### src/rtl/cpu_pkg.sv
// Shared constants for the CPU slice: byte/word widths and the program loader FSM encoding.
// Optional loader checksum state CHK is only reachable when LOADER_CHECKSUM_EN is defined.
package cpu_pkg;

  localparam int BYTE_W  = 8;
  localparam int WORD_W  = 16;
  localparam int STATE_W = 3;

  localparam logic [STATE_W-1:0] HDR_HI  = 3'd0;
  localparam logic [STATE_W-1:0] HDR_LO  = 3'd1;
  localparam logic [STATE_W-1:0] DATA_HI = 3'd2;
  localparam logic [STATE_W-1:0] DATA_LO = 3'd3;
  localparam logic [STATE_W-1:0] DRAIN   = 3'd4;
  localparam logic [STATE_W-1:0] DONE    = 3'd5;
  localparam logic [STATE_W-1:0] ERR     = 3'd6;
  localparam logic [STATE_W-1:0] CHK     = 3'd7;

endpackage

### src/rtl/program_loader.sv
// Byte-stream program loader: length header + N big-endian words into imem, then releases the CPU.
// Latency: imem_we pulses the cycle after each word's low byte; backpressure via rx_ready (low outside byte-accepting states).
// Optional trailing XOR checksum byte when LOADER_CHECKSUM_EN is defined.
module program_loader
  import cpu_pkg::*;
#(
  parameter int ADDR_W = 8
) (
  input  logic              clk,
  input  logic              reset,
  input  logic [BYTE_W-1:0] rx_data,
  input  logic              rx_valid,
  output logic              rx_ready,
  input  logic              reload,
  output logic              imem_we,
  output logic [15:0]       imem_addr,
  output logic [WORD_W-1:0] imem_wdata,
  output logic              cpu_reset,
  output logic              load_done,
  output logic              load_error
);

  localparam logic [16:0] DEPTH = 17'd1 << ADDR_W;

`ifdef LOADER_CHECKSUM_EN
  localparam logic [STATE_W-1:0] AFTER_LAST = CHK;
  logic [BYTE_W-1:0] csum;
`else
  localparam logic [STATE_W-1:0] AFTER_LAST = DRAIN;
`endif

  logic [STATE_W-1:0] state;
  logic [BYTE_W-1:0]  len_hi;
  logic [BYTE_W-1:0]  data_hi;
  logic [16:0]        n_words;
  logic [16:0]        word_cnt;
  logic [15:0]        n_hdr;
  logic               accept;

  assign n_hdr  = {len_hi, rx_data};
  assign accept = rx_valid && rx_ready;

  always_comb begin
    rx_ready = 1'b0;
    case (state)
      HDR_HI, HDR_LO, DATA_HI, DATA_LO: rx_ready = 1'b1;
`ifdef LOADER_CHECKSUM_EN
      CHK:                              rx_ready = 1'b1;
`endif
      default:                          rx_ready = 1'b0;
    endcase
  end

  assign cpu_reset  = (state != DONE);
  assign load_done  = (state == DONE);
  assign load_error = (state == ERR);

  always_ff @(posedge clk) begin
    if (reset) begin
      state      <= HDR_HI;
      len_hi     <= '0;
      data_hi    <= '0;
      n_words    <= '0;
      word_cnt   <= '0;
      imem_we    <= 1'b0;
      imem_addr  <= '0;
      imem_wdata <= '0;
`ifdef LOADER_CHECKSUM_EN
      csum       <= '0;
`endif
    end else begin
      imem_we <= 1'b0;
      case (state)
        HDR_HI: if (accept) begin
          len_hi <= rx_data;
          state  <= HDR_LO;
        end
        HDR_LO: if (accept) begin
          n_words  <= {1'b0, n_hdr};
          word_cnt <= '0;
          if ({1'b0, n_hdr} > DEPTH)
            state <= ERR;
          else if (n_hdr == 16'd0)
            state <= AFTER_LAST;
          else
            state <= DATA_HI;
        end
        DATA_HI: if (accept) begin
          data_hi <= rx_data;
          state   <= DATA_LO;
        end
        DATA_LO: if (accept) begin
          imem_we    <= 1'b1;
          imem_addr  <= 16'(word_cnt[ADDR_W-1:0]);
          imem_wdata <= {data_hi, rx_data};
          word_cnt   <= word_cnt + 17'd1;
          state      <= (word_cnt + 17'd1 == n_words) ? AFTER_LAST : DATA_HI;
        end
`ifdef LOADER_CHECKSUM_EN
        CHK: if (accept) begin
          state <= (rx_data == csum) ? DRAIN : ERR;
        end
`endif
        // One settle cycle so cpu_reset drops strictly after the last imem write.
        DRAIN: state <= DONE;
        DONE: if (reload) begin
          state    <= HDR_HI;
          word_cnt <= '0;
`ifdef LOADER_CHECKSUM_EN
          csum     <= '0;
`endif
        end
        ERR:     state <= ERR;
        default: state <= HDR_HI;
      endcase
`ifdef LOADER_CHECKSUM_EN
      if (accept && (state == HDR_HI || state == HDR_LO ||
                     state == DATA_HI || state == DATA_LO))
        csum <= csum ^ rx_data;
`endif
    end
  end

endmodule

### config.mk
export PLATFORM = asap7
export DESIGN_NAME = program_loader
export DESIGN_NICKNAME = d
export VERILOG_FILES = /design/src/rtl/cpu_pkg.sv /design/src/rtl/program_loader.sv
export SDC_FILE = /design/constraint.sdc
export NUM_CORES = 1
export LEC_CHECK = 0
export BUFFER_PORTS_ARGS = -buffer_cell BUFx3_ASAP7_75t_R
export CAP_MARGIN = 20
export CELL_PAD_IN_SITES_DETAIL_PLACEMENT = 0
export CELL_PAD_IN_SITES_GLOBAL_PLACEMENT = 2
export CORE_AREA = 3 3 16 16.2
export CORNER = WC
export DETAILED_ROUTE_END_ITERATION = 7
export DIE_AREA = 0 0 19 19.2
export PLACE_DENSITY_LB_ADDON = 0.1
export SYNTH_ARGS = -nofsm -noshare
export SYNTH_HDL_FRONTEND = slang
export SYNTH_SLANG_ARGS = --single-unit
### constraint.sdc
# times in ps, capacitances in fF
create_clock -name clk -period 706 [get_ports clk]
set_input_delay 70.6 -clock clk [delete_from_list [all_inputs] [get_ports clk]]
set_output_delay 70.6 -clock clk [all_outputs]
set_load 2 [all_outputs]
==> tab_implementation.tex, run 1 <==
\begin{tabular}{lr}
\hline
Metric & Value \\
\hline
\multicolumn{2}{l}{\textbf{Critical path}} \\
\quad Total buffers and inverters traversed by the critical path & 1 \\
\quad Cell Chain, Critical Path & OR5x1 > BUFx2 > OA211x2 > AOI211x1 > AND5x1 > AND5x1 > AO32x1 \\
\quad Most frequent cell on the critical path & AND5x1\_ASAP7\_75t\_R \\
\quad Endpoint required time on the critical path & 779 ps \\
\quad Arrival time at the worst endpoint & 648 ps \\
\quad Worst Path Max Fanout & 10 \\
\quad Max incr delay on CP & 122 ps \\
\quad Kind of end point of the critical path & register \\
\quad Crit path max-delay cell type & DFFHQNx1\_ASAP7\_75t\_R \\
\quad Kind of start point of the critical path & register \\
\quad Cell family with most CP delay & simple AND/OR/NAND/NOR gates \\
\quad Class of the most critical setup path & register to register \\
\multicolumn{2}{l}{\textbf{Logic synthesis}} \\
\quad Sequential share of the synthesized area & 35.93\% \\
\quad Ys Warns & 1 \\
\quad Simple-gate portion of the synthesized area & 20.44\% \\
\quad Mean Syn Cell Area & 0.1216 µm² \\
\quad Mapped Cells & 514 \\
\quad Syn Std Cell Area & 62.49 µm² \\
\quad Number of distinct library cells after synthesis & 32 \\
\quad Post-synthesis adder-cell area fraction & 0\% \\
\quad Complex-gate fraction of the synthesized area & 22.96\% \\
\quad Number of synthesized register bits & 77 \\
\quad Xor/xnor share of the synthesized area & 4.900\% \\
\quad Combinational family with the most area after synthesis & compound AO/OA/AOI/OAI gates \\
\multicolumn{2}{l}{\textbf{Global route}} \\
\quad First-pass GRT wire length & 2062 µm \\
\quad Aggregate global-route resource usage & 4.490\% \\
\quad Remaining global-route overflow & 0 \\
\quad Largest net degree at the start of global routing & 45 \\
\quad Via count of the first global-routing pass & 3610 \\
\multicolumn{2}{l}{\textbf{CTS}} \\
\quad Clock net sink count & 77 \\
\quad Root buffer selected by CTS & BUFx4\_ASAP7\_75t\_R \\
\quad Cts hold-fix bufs & 0 \\
\quad CTS buffer count & 9 \\
\quad Clock latency on the worst-skew pair & 94 ps \\
\quad TritonCTS clock tree & built \\
\quad Deepest level of the CTS H-tree & 3 \\
\quad Post-CTS Setup Repair Bufs & 0 \\
\quad Longest Clk Path Bufs & 2 \\
\quad Clock transition at the registers of the reported paths & 41 ps \\
\quad Post-cts sizing count & 0 \\
\multicolumn{2}{l}{\textbf{Floorplanning}} \\
\quad Die area & 364.8 µm² \\
\quad Core Rows & 48 \\
\quad Starting Density & 37.20\% \\
\quad Core ar. & 168.0 µm² \\
\quad Horizontal die dimension & 19 µm \\
\quad Boundary Pins & 49 \\
\quad Die height & 19.20 µm \\
\multicolumn{2}{l}{\textbf{Place}} \\
\quad Placed wire-length estimate after detailed placement & 974.6 µm \\
\quad DP Worst Slack & 139.9 ps \\
\quad Cells after DPL & 566 \\
\quad Final GP Congestion & 0.5343 \\
\quad Placed inst area & 62.36 µm² \\
\quad Buffers added on ports & 40 \\
\multicolumn{2}{l}{\textbf{Cells and area}} \\
\quad Footprint of the multi-input gates & 30.18 µm² \\
\quad Number of fill cells & 863 \\
\quad Post-layout net count & 493 \\
\quad Most frequent standard cell in the layout excluding fill and tap cells & DFFHQNx1\_ASAP7\_75t\_R \\
\quad Final standard cell area without fillers & 64.53 µm² \\
\quad Proportion of layout cells with a drive suffix above 1 & 39.51\% \\
\quad Commonest cells after routing, fill and taps aside & 77 x DFFHQNx1\_ASAP7\_75t\_R, 65 x OA211x2\_ASAP7\_75t\_R, 53 x INVx1\_ASAP7\_75t\_R \\
\quad Diode count & 0 \\
\quad Area Growth Syn to Fin & 3.266\% \\
\quad Final Instance Count excl. Fillers & 582 \\
\quad Register cell area after layout & 22.45 µm² \\
\multicolumn{2}{l}{\textbf{Power and ir drop}} \\
\quad Lkg Pwr & 872.6 nW \\
\quad Clock network fraction of design power & 36.3\% \\
\quad Peak supply drop & 0.001236 V \\
\quad Net load switching power & 0.05935 mW \\
\quad Switching share of total power & 26.37\% \\
\quad Portion of total power attributed to sequential cells & 49.7\% \\
\quad Cell Pwr Density & 3488 nW/µm² \\
\quad Fraction of power consumed by combinational cells & 14.0\% \\
\quad Pint & 0.1649 mW \\
\multicolumn{2}{l}{\textbf{Timing}} \\
\quad Final critical path time including I/O delays and setup & 574.8 ps \\
\quad Upper clock frequency limit & 1.740 GHz \\
\quad Unrepaired setup endpoints after global routing & false \\
\quad Rel. slew slack & 24.38\% \\
\quad Count of pins over their slew limit & 0 \\
\quad Final setup violation count & 0 \\
\quad Final-report hold violation count & 0 \\
\quad Worst-margin pin slew & 242.0 ps \\
\quad Worst Slack Setup Final & 131.2 ps \\
\quad Setup TNS after final layout & 0 ps \\
\quad Worst clock skew on the final layout & 6.297 ps \\
\quad Final worst path period share & 81.41\% \\
\multicolumn{2}{l}{\textbf{Routing}} \\
\quad Average vias per placed instance & 6.801 \\
\quad Iter 0 DRT Violations & 82 \\
\quad Count of antenna-violating nets left after detailed routing & 0 \\
\quad Count of vias placed by the detailed router & 3958 \\
\quad TritonRoute pass-1 iters & 2 \\
\quad Detailed-route DRC error count & 0 \\
\quad Final Routed Wirelength & 1366 µm \\
\quad Routed len/inst & 2.347 µm \\
\multicolumn{2}{l}{\textbf{Hold path}} \\
\quad Type of the most critical hold path & input port to register \\
\multicolumn{2}{l}{\textbf{Outcome}} \\
\quad Status & finished, final reports clean \\
\multicolumn{2}{l}{\textbf{Job}} \\
\quad Number of max-cap violations & 0 \\
\hline
\end{tabular}
-- sequential cells by signal, indices dropped and copies added (netlist names) --
name,flops
data_hi,8
imem_addr,8
imem_wdata,16
imem_we,1
len_hi,8
n_words,16
state,3
word_cnt,17
-- cells by family (layout without fill, tap and decap cells) --
kind of cell,count (synthesis),count (layout)
other,1,8
flip-flops,77,77
AND/OR/NAND/NOR,138,138
buffers and inverters,154,119
XOR/XNOR,19,19
AO/OA/AOI/OAI,125,125
-- per-layer routing --
metal	vias up	wire, µm	track usage [%]
M2	2187	592	10.07
M3	134	630	8.416
M4	41	101	1.969
M1	1596	-	-
M6	0	0	0
M5	0	42	1.446
M7	-	0	0
-- final timing paths --
path	start	endpoint	slack, ps	cells past startpoint
setup / recovery	word_cnt[3]	state[2]	131	7
setup reg to reg	word_cnt[3]	state[2]	131	7
hold / removal	reset	word_cnt[12]	14	2
hold reg to reg	word_cnt[16]	word_cnt[16]	112	2
-- metrics by stage --
step | power, mW | util [%] | hold WS (ps)
3_5_place_dp | 0.1479 | 37.13 | 111.9
2_1_floorplan | 0.1463 | - | 68.15
6_report | 0.2251 | 38.42 | 13.69
4_1_cts | 0.2267 | 38.42 | 11.75
5_1_grt | 0.2317 | 38.42 | 10.96
3_3_place_gp | 0.1480 | 37.13 | 111.2
-- synth_stat cells --
cell type	n	area (µm²)
OAI21x1_ASAP7_75t_R	6	0.6998
XNOR2x2_ASAP7_75t_R	16	2.566
OR2x2_ASAP7_75t_R	22	1.925
AOI211x1_ASAP7_75t_R	2	0.3499
XNOR2x1_ASAP7_75t_R	1	0.1750
AND4x1_ASAP7_75t_R	4	0.4082
AND3x1_ASAP7_75t_R	7	0.6124
NOR3x1_ASAP7_75t_R	3	0.4811
AOI22x1_ASAP7_75t_R	2	0.2916
NAND3x1_ASAP7_75t_R	1	0.1604
BUFx6f_ASAP7_75t_R	1	0.1458
OA211x2_ASAP7_75t_R	65	7.582
AND2x2_ASAP7_75t_R	9	0.7873
AO22x1_ASAP7_75t_R	2	0.2624
AOI21x1_ASAP7_75t_R	9	1.050
TIELOx1_ASAP7_75t_R	1	0.04374
OR4x1_ASAP7_75t_R	8	0.8165
AO21x1_ASAP7_75t_R	19	1.662
BUFx2_ASAP7_75t_R	93	6.780
AO32x1_ASAP7_75t_R	2	0.2333
OR5x1_ASAP7_75t_R	5	0.5832
AOI221x1_ASAP7_75t_R	2	0.4082
OR3x1_ASAP7_75t_R	15	1.312
BUFx3_ASAP7_75t_R	6	0.5249
OA21x2_ASAP7_75t_R	12	1.225
INVx1_ASAP7_75t_R	54	2.362
AND5x1_ASAP7_75t_R	3	0.3499
XOR2x2_ASAP7_75t_R	2	0.3208
NAND2x1_ASAP7_75t_R	49	4.287
OAI22x1_ASAP7_75t_R	4	0.5832
NOR2x1_ASAP7_75t_R	12	1.050
DFFHQNx1_ASAP7_75t_R	77	22.45
-- cell type report --
type / count / share of cell area [%]
Multi-Input combinational cell: 282 / 46.77
Clock inverter: 4 / 0.6326
Inverter: 54 / 3.683
Clock buffer: 12 / 2.734
Sequential cell: 77 / 34.79
Tie cell: 8 / 0.5423
Tap cell: 96 / 4.338
Timing Repair Buffer: 49 / 6.507
-- power groups by stage --
stage                     clock, mW  combinational [mW]  sequential, mW
after detailed placement          0              0.0316           0.116
after floorplan                   0              0.0310           0.115
after CTS                    0.0830              0.0317           0.112
after global routing         0.0861              0.0333           0.112
final                        0.0817              0.0314           0.112
after global placement            0              0.0316           0.116
Power figures use the tool's default switching activity.
==> run 2, diff against run 1 <==
--- a/config.mk
+++ b/config.mk
@@ -9,10 +9,10 @@
 export CAP_MARGIN = 20
 export CELL_PAD_IN_SITES_DETAIL_PLACEMENT = 0
 export CELL_PAD_IN_SITES_GLOBAL_PLACEMENT = 2
-export CORE_AREA = 3 3 16 16.2
+export CORE_AREA = 3 3 16.5 16.7
 export CORNER = WC
 export DETAILED_ROUTE_END_ITERATION = 7
-export DIE_AREA = 0 0 19 19.2
+export DIE_AREA = 0 0 19.5 19.7
 export PLACE_DENSITY_LB_ADDON = 0.1
 export SYNTH_ARGS = -nofsm -noshare
 export SYNTH_HDL_FRONTEND = slang
==> constraint.sdc (replaced) <==
# times in ps, capacitances in fF
create_clock -name clk -period 480 [get_ports clk]
set_input_delay 48 -clock clk [delete_from_list [all_inputs] [get_ports clk]]
set_output_delay 48 -clock clk [all_outputs]
set_load 2 [all_outputs]
==> tab_implementation.tex, run 2 (same netlist as run 1, synthesis figures left out) <==
\begin{tabular}{lr}
\hline
Metric & Value \\
\hline
\multicolumn{2}{l}{\textbf{Floorplanning}} \\
\quad Core ar. & 177.9 µm² (+5.9\%) \\
\quad Starting Density & 35.13\% (-2.1 points) \\
\quad Die area & 384.2 µm² (+5.3\%) \\
\quad Core Rows & 49 (+2.1\%) \\
\quad Horizontal die dimension & 19.50 µm (+2.6\%) \\
\quad Boundary Pins & 49 (unchanged) \\
\quad Die height & 19.70 µm (+2.6\%) \\
\multicolumn{2}{l}{\textbf{Timing}} \\
\quad Final worst path period share & 101.2\% (+20 points) \\
\quad Worst clock skew on the final layout & 7.174 ps (+0.8769 ps) \\
\quad Worst Slack Setup Final & -5.740 ps (-137.0 ps) \\
\quad Worst-margin pin slew & 145.1 ps (-96.86 ps) \\
\quad Final-report hold violation count & 0 (unchanged) \\
\quad Final hold slack & 8.432 ps (-5.261 ps) \\
\quad Upper clock frequency limit & 2.059 GHz (+18\%) \\
\quad Count of pins over their slew limit & 0 (unchanged) \\
\quad Rel. slew slack & 54.65\% (+30 points) \\
\quad Final critical path time including I/O delays and setup & 485.7 ps (-89.02 ps) \\
\quad Final setup violation count & 2 (+2) \\
\quad Unrepaired setup endpoints after global routing & true \\
\multicolumn{2}{l}{\textbf{Hold path}} \\
\quad Cell count of the worst hold path & 2 (unchanged) \\
\quad Worst hold start & rx\_data[2] \\
\quad Endpoint of the worst hold-timing path & data\_hi[2] \\
\quad Type of the most critical hold path & input port to register \\
\multicolumn{2}{l}{\textbf{Critical path}} \\
\quad Worst reg2reg endpoint & state[2] \\
\quad Number of cell instances on the worst register-to-register path & 7 (unchanged) \\
\quad Worst Path Max Fanout & 6 (-4) \\
\quad Crit path max-delay cell type & OR5x1\_ASAP7\_75t\_R \\
\quad Most frequent cell on the critical path & AND5x1\_ASAP7\_75t\_R \\
\quad Kind of start point of the critical path & register \\
\quad Kind of end point of the critical path & register \\
\quad Cell Chain, Critical Path & OR5x1 > BUFx6f > OR2x2 > AOI211x1 > AND5x1 > AND5x1 > AO32x1 \\
\quad Critical R2R Launch & word\_cnt[1] \\
\quad Endpoint required time on the critical path & 551 ps (-227 ps) \\
\quad Arrival time at the worst endpoint & 557 ps (-90 ps) \\
\quad Max incr delay on CP & 106 ps (-16 ps) \\
\quad Class of the most critical setup path & register to register \\
\quad Slack of the worst reg-to-reg path & -6 ps (-137 ps) \\
\multicolumn{2}{l}{\textbf{Routing}} \\
\quad Routed len/inst & 2.196 µm (-6.5\%) \\
\quad TritonRoute pass-1 iters & 4 (+2) \\
\quad Count of vias placed by the detailed router & 4107 (+3.8\%) \\
\quad Average vias per placed instance & 6.582 (-3.2\%) \\
\quad Final Routed Wirelength & 1370 µm (+0.29\%) \\
\quad Iter 0 DRT Violations & 120 (+46\%) \\
\quad Count of antenna-violating nets left after detailed routing & 0 (unchanged) \\
\quad Detailed-route DRC error count & 0 (unchanged) \\
\multicolumn{2}{l}{\textbf{Place}} \\
\quad Placed wire-length estimate after detailed placement & 1011 µm (+3.7\%) \\
\quad Final GP Congestion & 0.5405 (+1.2\%) \\
\quad Buffers added on ports & 40 (unchanged) \\
\quad Placed inst area & 64.98 µm² (+4.2\%) \\
\multicolumn{2}{l}{\textbf{Cells and area}} \\
\quad Post-layout net count & 533 (+8.1\%) \\
\quad Register bank with the most flops & word\_cnt \\
\quad Area Growth Syn to Fin & 8.493\% \\
\quad Commonest cells after routing, fill and taps aside & 77 x DFFHQNx1\_ASAP7\_75t\_R, 65 x OA211x2\_ASAP7\_75t\_R, 53 x INVx1\_ASAP7\_75t\_R \\
\quad Number of flip-flops under the largest register name & 17 (unchanged) \\
\quad Proportion of layout cells with a drive suffix above 1 & 44.11\% (+4.6 points) \\
\quad Most frequent standard cell in the layout excluding fill and tap cells & DFFHQNx1\_ASAP7\_75t\_R \\
\quad Diode count & 0 (unchanged) \\
\quad Final standard cell area without fillers & 67.80 µm² (+5.1\%) \\
\quad Top flop regs & word\_cnt (17), imem\_wdata (16), n\_words (16) \\
\multicolumn{2}{l}{\textbf{Outcome}} \\
\quad Status & finished with violations \\
\quad Violated checks & negative setup slack \\
\multicolumn{2}{l}{\textbf{CTS}} \\
\quad Deepest level of the CTS H-tree & 3 (unchanged) \\
\quad TritonCTS clock tree & built \\
\quad CTS buffer count & 9 (unchanged) \\
\quad Root buffer selected by CTS & BUFx4\_ASAP7\_75t\_R \\
\quad Clock transition at the registers of the reported paths & 42 ps (about the same) \\
\quad Clock latency on the worst-skew pair & 94 ps (about the same) \\
\quad Clock net sink count & 77 (unchanged) \\
\quad Longest Clk Path Bufs & 2 (unchanged) \\
\multicolumn{2}{l}{\textbf{Global route}} \\
\quad Via count of the first global-routing pass & 3720 (+3.0\%) \\
\quad Largest net degree at the start of global routing & 57 (+27\%) \\
\quad Aggregate global-route resource usage & 4.274\% (-0.22 points) \\
\quad Remaining global-route overflow & 0 (unchanged) \\
\quad First-pass GRT wire length & 2082 µm (+0.97\%) \\
\multicolumn{2}{l}{\textbf{Power and ir drop}} \\
\quad Final total power & 0.3213 mW (+43\%) \\
\quad Cell Pwr Density & 4738 nW/µm² (+36\%) \\
\quad Lkg Pwr & 947.4 nW (+8.6\%) \\
\quad Peak supply drop & 0.001348 V (+9.1\%) \\
\multicolumn{2}{l}{\textbf{Job}} \\
\quad Number of max-cap violations & 0 (unchanged) \\
\hline
\end{tabular}
-- run 2: area by class of cell --
| class | instances | area, µm² |
|---|---|---|
| Inverter | 54 | 2.377 |
| Clock buffer | 13 | 1.662 |
| Multi-Input combinational cell | 282 | 30.18 |
| Timing Repair Buffer | 89 | 7.625 |
| Sequential cell | 77 | 22.45 |
| Clock inverter | 3 | 0.2916 |
| Tie cell | 8 | 0.3499 |
| Tap cell | 98 | 2.858 |
| Fill cell | 899 | 110.1 |
-- run 2: timing repair --
action	4_1_cts	5_1_grt
gates resized for setup	3	0
pin swaps	2	1
endpoints found under the setup margin	2	2
endpoints found under the hold margin	8	12
setup buffers	3	0
hold buffers	1	7
-- run 2: how the worst max path moves through the flow --
stage / start / endpoint / slack, ps / cells after the start
6_report: word_cnt[1] / state[2] / -6 / 7
5_1_grt: word_cnt[1] / state[2] / -19 / 7
4_1_cts: word_cnt[0] / state[2] / -4 / 7
3_5_place_dp: word_cnt[7] / state[2] / -4 / 7
3_3_place_gp: word_cnt[7] / state[2] / 2 / 7
2_1_floorplan: word_cnt[5] / state[2] / -49 / 10
-- run 2: per-stage QoR --
stage	cells	worst slack [ps]	utilization, %	TNS, ps
after CTS	617	-4.449	37.82	-5.357
final	624	-5.740	38.11	-8.015
after global placement	597	1.843	36.53	0
after global routing	624	-19.17	38.11	-33.19
after floorplan	521	-49.46	-	-49.46
after detailed placement	597	-4.287	36.53	-4.287
-- run 2: per-layer routing --
| layer | wire (µm) | track usage [%] | up-vias | part of all wire [%] |
|---|---|---|---|---|
| M1 | - | - | 1676 | - |
| M2 | 573 | 9.062 | 2255 | 42 |
| M3 | 653 | 8.354 | 138 | 48 |
| M4 | 105 | 2.015 | 38 | 7.7 |
| M5 | 39 | 1.337 | 0 | 2.8 |
| M6 | 0 | 0 | 0 | 0 |
| M7 | 0 | 0 | - | 0 |
-- run 2: power breakdown --
part | switching (mW) | internal [mW] | leakage (nW) | total, mW
Clock | 0.0557 | 0.0532 | 34.4 | 0.109
Combinational | 0.0231 | 0.0243 | 714 | 0.0482
Sequential | 0.00504 | 0.159 | 198 | 0.164
Total | 0.0839 | 0.236 | 947 | 0.321
-- run 2: worst max-delay path: cells and delay by family (launching register included) --
family | cells | cell delay, ps
simple gates | 4 | 270
buf+inv | 1 | 43
flops | 1 | 87
compound gates | 2 | 61
==> run 3, diff against run 2 <==
--- a/config.mk
+++ b/config.mk
@@ -9,11 +9,12 @@
 export CAP_MARGIN = 20
 export CELL_PAD_IN_SITES_DETAIL_PLACEMENT = 0
 export CELL_PAD_IN_SITES_GLOBAL_PLACEMENT = 2
-export CORE_AREA = 3 3 16.5 16.7
+export CORE_AREA = 1.5 1.5 15 15.2
 export CORNER = WC
 export DETAILED_ROUTE_END_ITERATION = 7
-export DIE_AREA = 0 0 19.5 19.7
+export DIE_AREA = 0 0 16.5 16.7
 export PLACE_DENSITY_LB_ADDON = 0.1
+export RECOVER_POWER = 25
 export SYNTH_ARGS = -nofsm -noshare
 export SYNTH_HDL_FRONTEND = slang
 export SYNTH_SLANG_ARGS = --single-unit
==> tab_implementation.tex, run 3 (same netlist as run 1, synthesis figures left out) <==
\begin{tabular}{lr}
\hline
Metric & Value \\
\hline
\multicolumn{2}{l}{\textbf{Outcome}} \\
\quad Status & finished, final reports clean \\
\multicolumn{2}{l}{\textbf{Power and ir drop}} \\
\quad Fraction of power consumed by combinational cells & 14.2\% (-0.8 points) \\
\quad Final total power & 0.3380 mW (+5.2\%) \\
\quad Clock network fraction of design power & 37.3\% (+3.4 points) \\
\quad Portion of total power attributed to sequential cells & 48.5\% (-2.6 points) \\
\quad Pint & 0.2500 mW (+5.7\%) \\
\quad Peak supply drop & 0.001384 V (+2.7\%) \\
\quad Switching share of total power & 25.77\% (-0.34 points) \\
\quad Cell Pwr Density & 4981 nW/µm² (+5.1\%) \\
\quad Lkg Pwr & 930.0 nW (-1.8\%) \\
\quad Net load switching power & 0.08709 mW (+3.8\%) \\
\multicolumn{2}{l}{\textbf{Timing}} \\
\quad Unrepaired setup endpoints after global routing & true \\
\quad Final worst path period share & 99.72\% (-1.5 points) \\
\quad Rel. slew slack & 32.95\% (-22 points) \\
\quad Worst Slack Setup Final & 1.366 ps (+7.105 ps) \\
\quad Final setup violation count & 0 (-2) \\
\quad Count of pins over their slew limit & 0 (unchanged) \\
\quad Worst clock skew on the final layout & 6.513 ps (-0.6609 ps) \\
\quad Worst-margin pin slew & 214.6 ps (+69.44 ps) \\
\quad Upper clock frequency limit & 2.089 GHz (+1.5\%) \\
\quad Final critical path time including I/O delays and setup & 478.6 ps (-7.105 ps) \\
\quad Final-report hold violation count & 0 (unchanged) \\
\multicolumn{2}{l}{\textbf{Cells and area}} \\
\quad Final Instance Count excl. Fillers & 626 (+0.32\%) \\
\quad Register bank with the most flops & word\_cnt \\
\quad Proportion of layout cells with a drive suffix above 1 & 44.11\% (unchanged) \\
\quad Final standard cell area without fillers & 67.86 µm² (about the same) \\
\quad Fraction of the core area covered by cells at the end of the flow & 37.38\% (-0.73 points) \\
\quad Post-layout net count & 533 (unchanged) \\
\quad Diode count & 0 (unchanged) \\
\quad Commonest cells after routing, fill and taps aside & 77 x DFFHQNx1\_ASAP7\_75t\_R, 65 x OA211x2\_ASAP7\_75t\_R, 62 x BUFx2\_ASAP7\_75t\_R \\
\quad Number of fill cells & 914 (+1.7\%) \\
\quad Most frequent standard cell in the layout excluding fill and tap cells & DFFHQNx1\_ASAP7\_75t\_R \\
\quad Area Growth Syn to Fin & 8.586\% (about the same) \\
\quad Top flop regs & word\_cnt (17), imem\_wdata (16), n\_words (16) \\
\quad Number of flip-flops under the largest register name & 17 (unchanged) \\
\multicolumn{2}{l}{\textbf{Hold path}} \\
\quad Type of the most critical hold path & input port to register \\
\multicolumn{2}{l}{\textbf{CTS}} \\
\quad Clock net sink count & 77 (unchanged) \\
\quad Deepest level of the CTS H-tree & 3 (unchanged) \\
\quad Longest Clk Path Bufs & 2 (unchanged) \\
\quad Root buffer selected by CTS & BUFx4\_ASAP7\_75t\_R \\
\quad TritonCTS clock tree & built \\
\quad CTS buffer count & 9 (unchanged) \\
\quad Clock latency on the worst-skew pair & 96 ps (+2 ps) \\
\quad Clock transition at the registers of the reported paths & 39 ps (-2 ps) \\
\multicolumn{2}{l}{\textbf{Routing}} \\
\quad Iter 0 DRT Violations & 136 (+13\%) \\
\quad Average vias per placed instance & 6.629 (+0.72\%) \\
\quad Wire length on M2 & 574 µm (+0.17\%) \\
\quad M3 Wirelength & 619 µm (-5.2\%) \\
\quad Count of antenna-violating nets left after detailed routing & 0 (unchanged) \\
\quad M4 wire length & 82 µm (-22\%) \\
\quad Detailed-route DRC error count & 0 (unchanged) \\
\quad Routed len/inst & 2.086 µm (-5.0\%) \\
\quad Final Routed Wirelength & 1306 µm (-4.7\%) \\
\quad Count of vias placed by the detailed router & 4150 (+1.0\%) \\
\quad TritonRoute pass-1 iters & 4 (unchanged) \\
\multicolumn{2}{l}{\textbf{Place}} \\
\quad Buffers added on ports & 40 (unchanged) \\
\quad Cells after DPL & 598 (+0.17\%) \\
\quad Final GP Congestion & 0.5432 (+0.50\%) \\
\quad DP Worst Slack & 4.096 ps (+8.383 ps) \\
\quad Placed wire-length estimate after detailed placement & 921.6 µm (-8.8\%) \\
\quad Placed inst area & 64.95 µm² (about the same) \\
\multicolumn{2}{l}{\textbf{Floorplanning}} \\
\quad Die height & 16.70 µm (-15\%) \\
\quad Core Rows & 50 (+2.0\%) \\
\quad Starting Density & 34.43\% (-0.70 points) \\
\quad Die area & 275.6 µm² (-28\%) \\
\quad Horizontal die dimension & 16.50 µm (-15\%) \\
\quad Boundary Pins & 49 (unchanged) \\
\quad Core ar. & 181.5 µm² (+2.0\%) \\
\multicolumn{2}{l}{\textbf{Critical path}} \\
\quad Total buffers and inverters traversed by the critical path & 1 (unchanged) \\
\quad Endpoint required time on the critical path & 554 ps (+3 ps) \\
\quad Kind of end point of the critical path & register \\
\quad Cell family with most CP delay & simple AND/OR/NAND/NOR gates \\
\quad Crit path max-delay cell type & DFFHQNx1\_ASAP7\_75t\_R \\
\quad Worst Path Max Fanout & 4 (-2) \\
\quad Class of the most critical setup path & register to register \\
\quad Most frequent cell on the critical path & XNOR2x2\_ASAP7\_75t\_R \\
\quad Cell Chain, Critical Path & BUFx6f > OR5x1 > XNOR2x2 > XNOR2x2 > OA211x2 > AND5x1 > AO32x1 \\
\quad Kind of start point of the critical path & register \\
\quad Arrival time at the worst endpoint & 553 ps (-4 ps) \\
\quad Max incr delay on CP & 104 ps (-3 ps) \\
\multicolumn{2}{l}{\textbf{Global route}} \\
\quad Largest net degree at the start of global routing & 62 (+8.8\%) \\
\quad First-pass GRT wire length & 2025 µm (-2.7\%) \\
\quad Aggregate global-route resource usage & 5.882\% (+1.6 points) \\
\quad Remaining global-route overflow & 0 (unchanged) \\
\quad Via count of the first global-routing pass & 3807 (+2.3\%) \\
\multicolumn{2}{l}{\textbf{Job}} \\
\quad Number of max-cap violations & 0 (unchanged) \\
\hline
\end{tabular}
[run 3: cell types whose count changed in the layout (fill, tap and decap cells not counted), moves of 2 or more]
cell,previous run,this run
BUFx10_ASAP7_75t_R,0,3
BUFx2_ASAP7_75t_R,36,62
BUFx3_ASAP7_75t_R,47,20
BUFx4f_ASAP7_75t_R,2,0
INVx6_ASAP7_75t_R,1,3
[run 3: what timing repair did]
item / in CTS / in global routing
pin swaps: 1 / 3
endpoints found under the hold margin: 13 / 7
hold buffers: 6 / 3
setup buffers: 1 / 2
setup endpoints to repair: 2 / 2
resized for setup: 1 / 3
[run 3: routing by layer]
metal | up-vias | part of all wire, % | track usage (%)
M1 | 1677 | - | -
M2 | 2277 | 44 | 13.62
M3 | 158 | 47 | 11.23
M4 | 38 | 6.3 | 2.394
M5 | 0 | 2.2 | 1.469
M6 | 0 | 0 | 0
M7 | - | 0 | 0
[run 3: area by class of cell]
cell class,count,area (µm²),share of cell area (%)
multi-input combinational,282,30.18,44.48
sequential,77,22.45,33.09
clock buffer,13,1.968,2.901
tap,100,2.916,4.297
tie,8,0.3499,0.5157
inverter,54,2.377,3.502
clock inverter,3,0.3499,0.5157
timing repair buffer,89,7.261,10.70
[run 3: final timing paths]
check	startpoint	end	slack, ps	cells past startpoint
setup / recovery	word_cnt[4]	state[2]	1	7
setup reg to reg	word_cnt[4]	state[2]	1	7
hold / removal	reset	word_cnt[2]	17	3
hold reg to reg	word_cnt[16]	word_cnt[16]	111	2
[run 3: tightest hold or removal path, stage by stage]
cell and delay, ps:
BUFx2_ASAP7_75t_R 19, BUFx3_ASAP7_75t_R 45, AOI21x1_ASAP7_75t_R 21
[run 3: stage by stage]
step	hold WS, ps	setup TNS [ps]
2_1_floorplan	45.55	-49.46
3_3_place_gp	102.6	0
3_5_place_dp	102.2	0
4_1_cts	0.2804	0
5_1_grt	13.47	-13.64
6_report	17.08	0
[run 3: power by group through the flow]
stage	registers (mW)	clock network (mW)	logic [mW]
global route	0.164	0.133	0.0509
finish	0.164	0.126	0.0480
floorplan	0.169	0	0.0452
CTS	0.164	0.129	0.0484
detailed placement	0.170	0	0.0475
global placement	0.171	0	0.0477
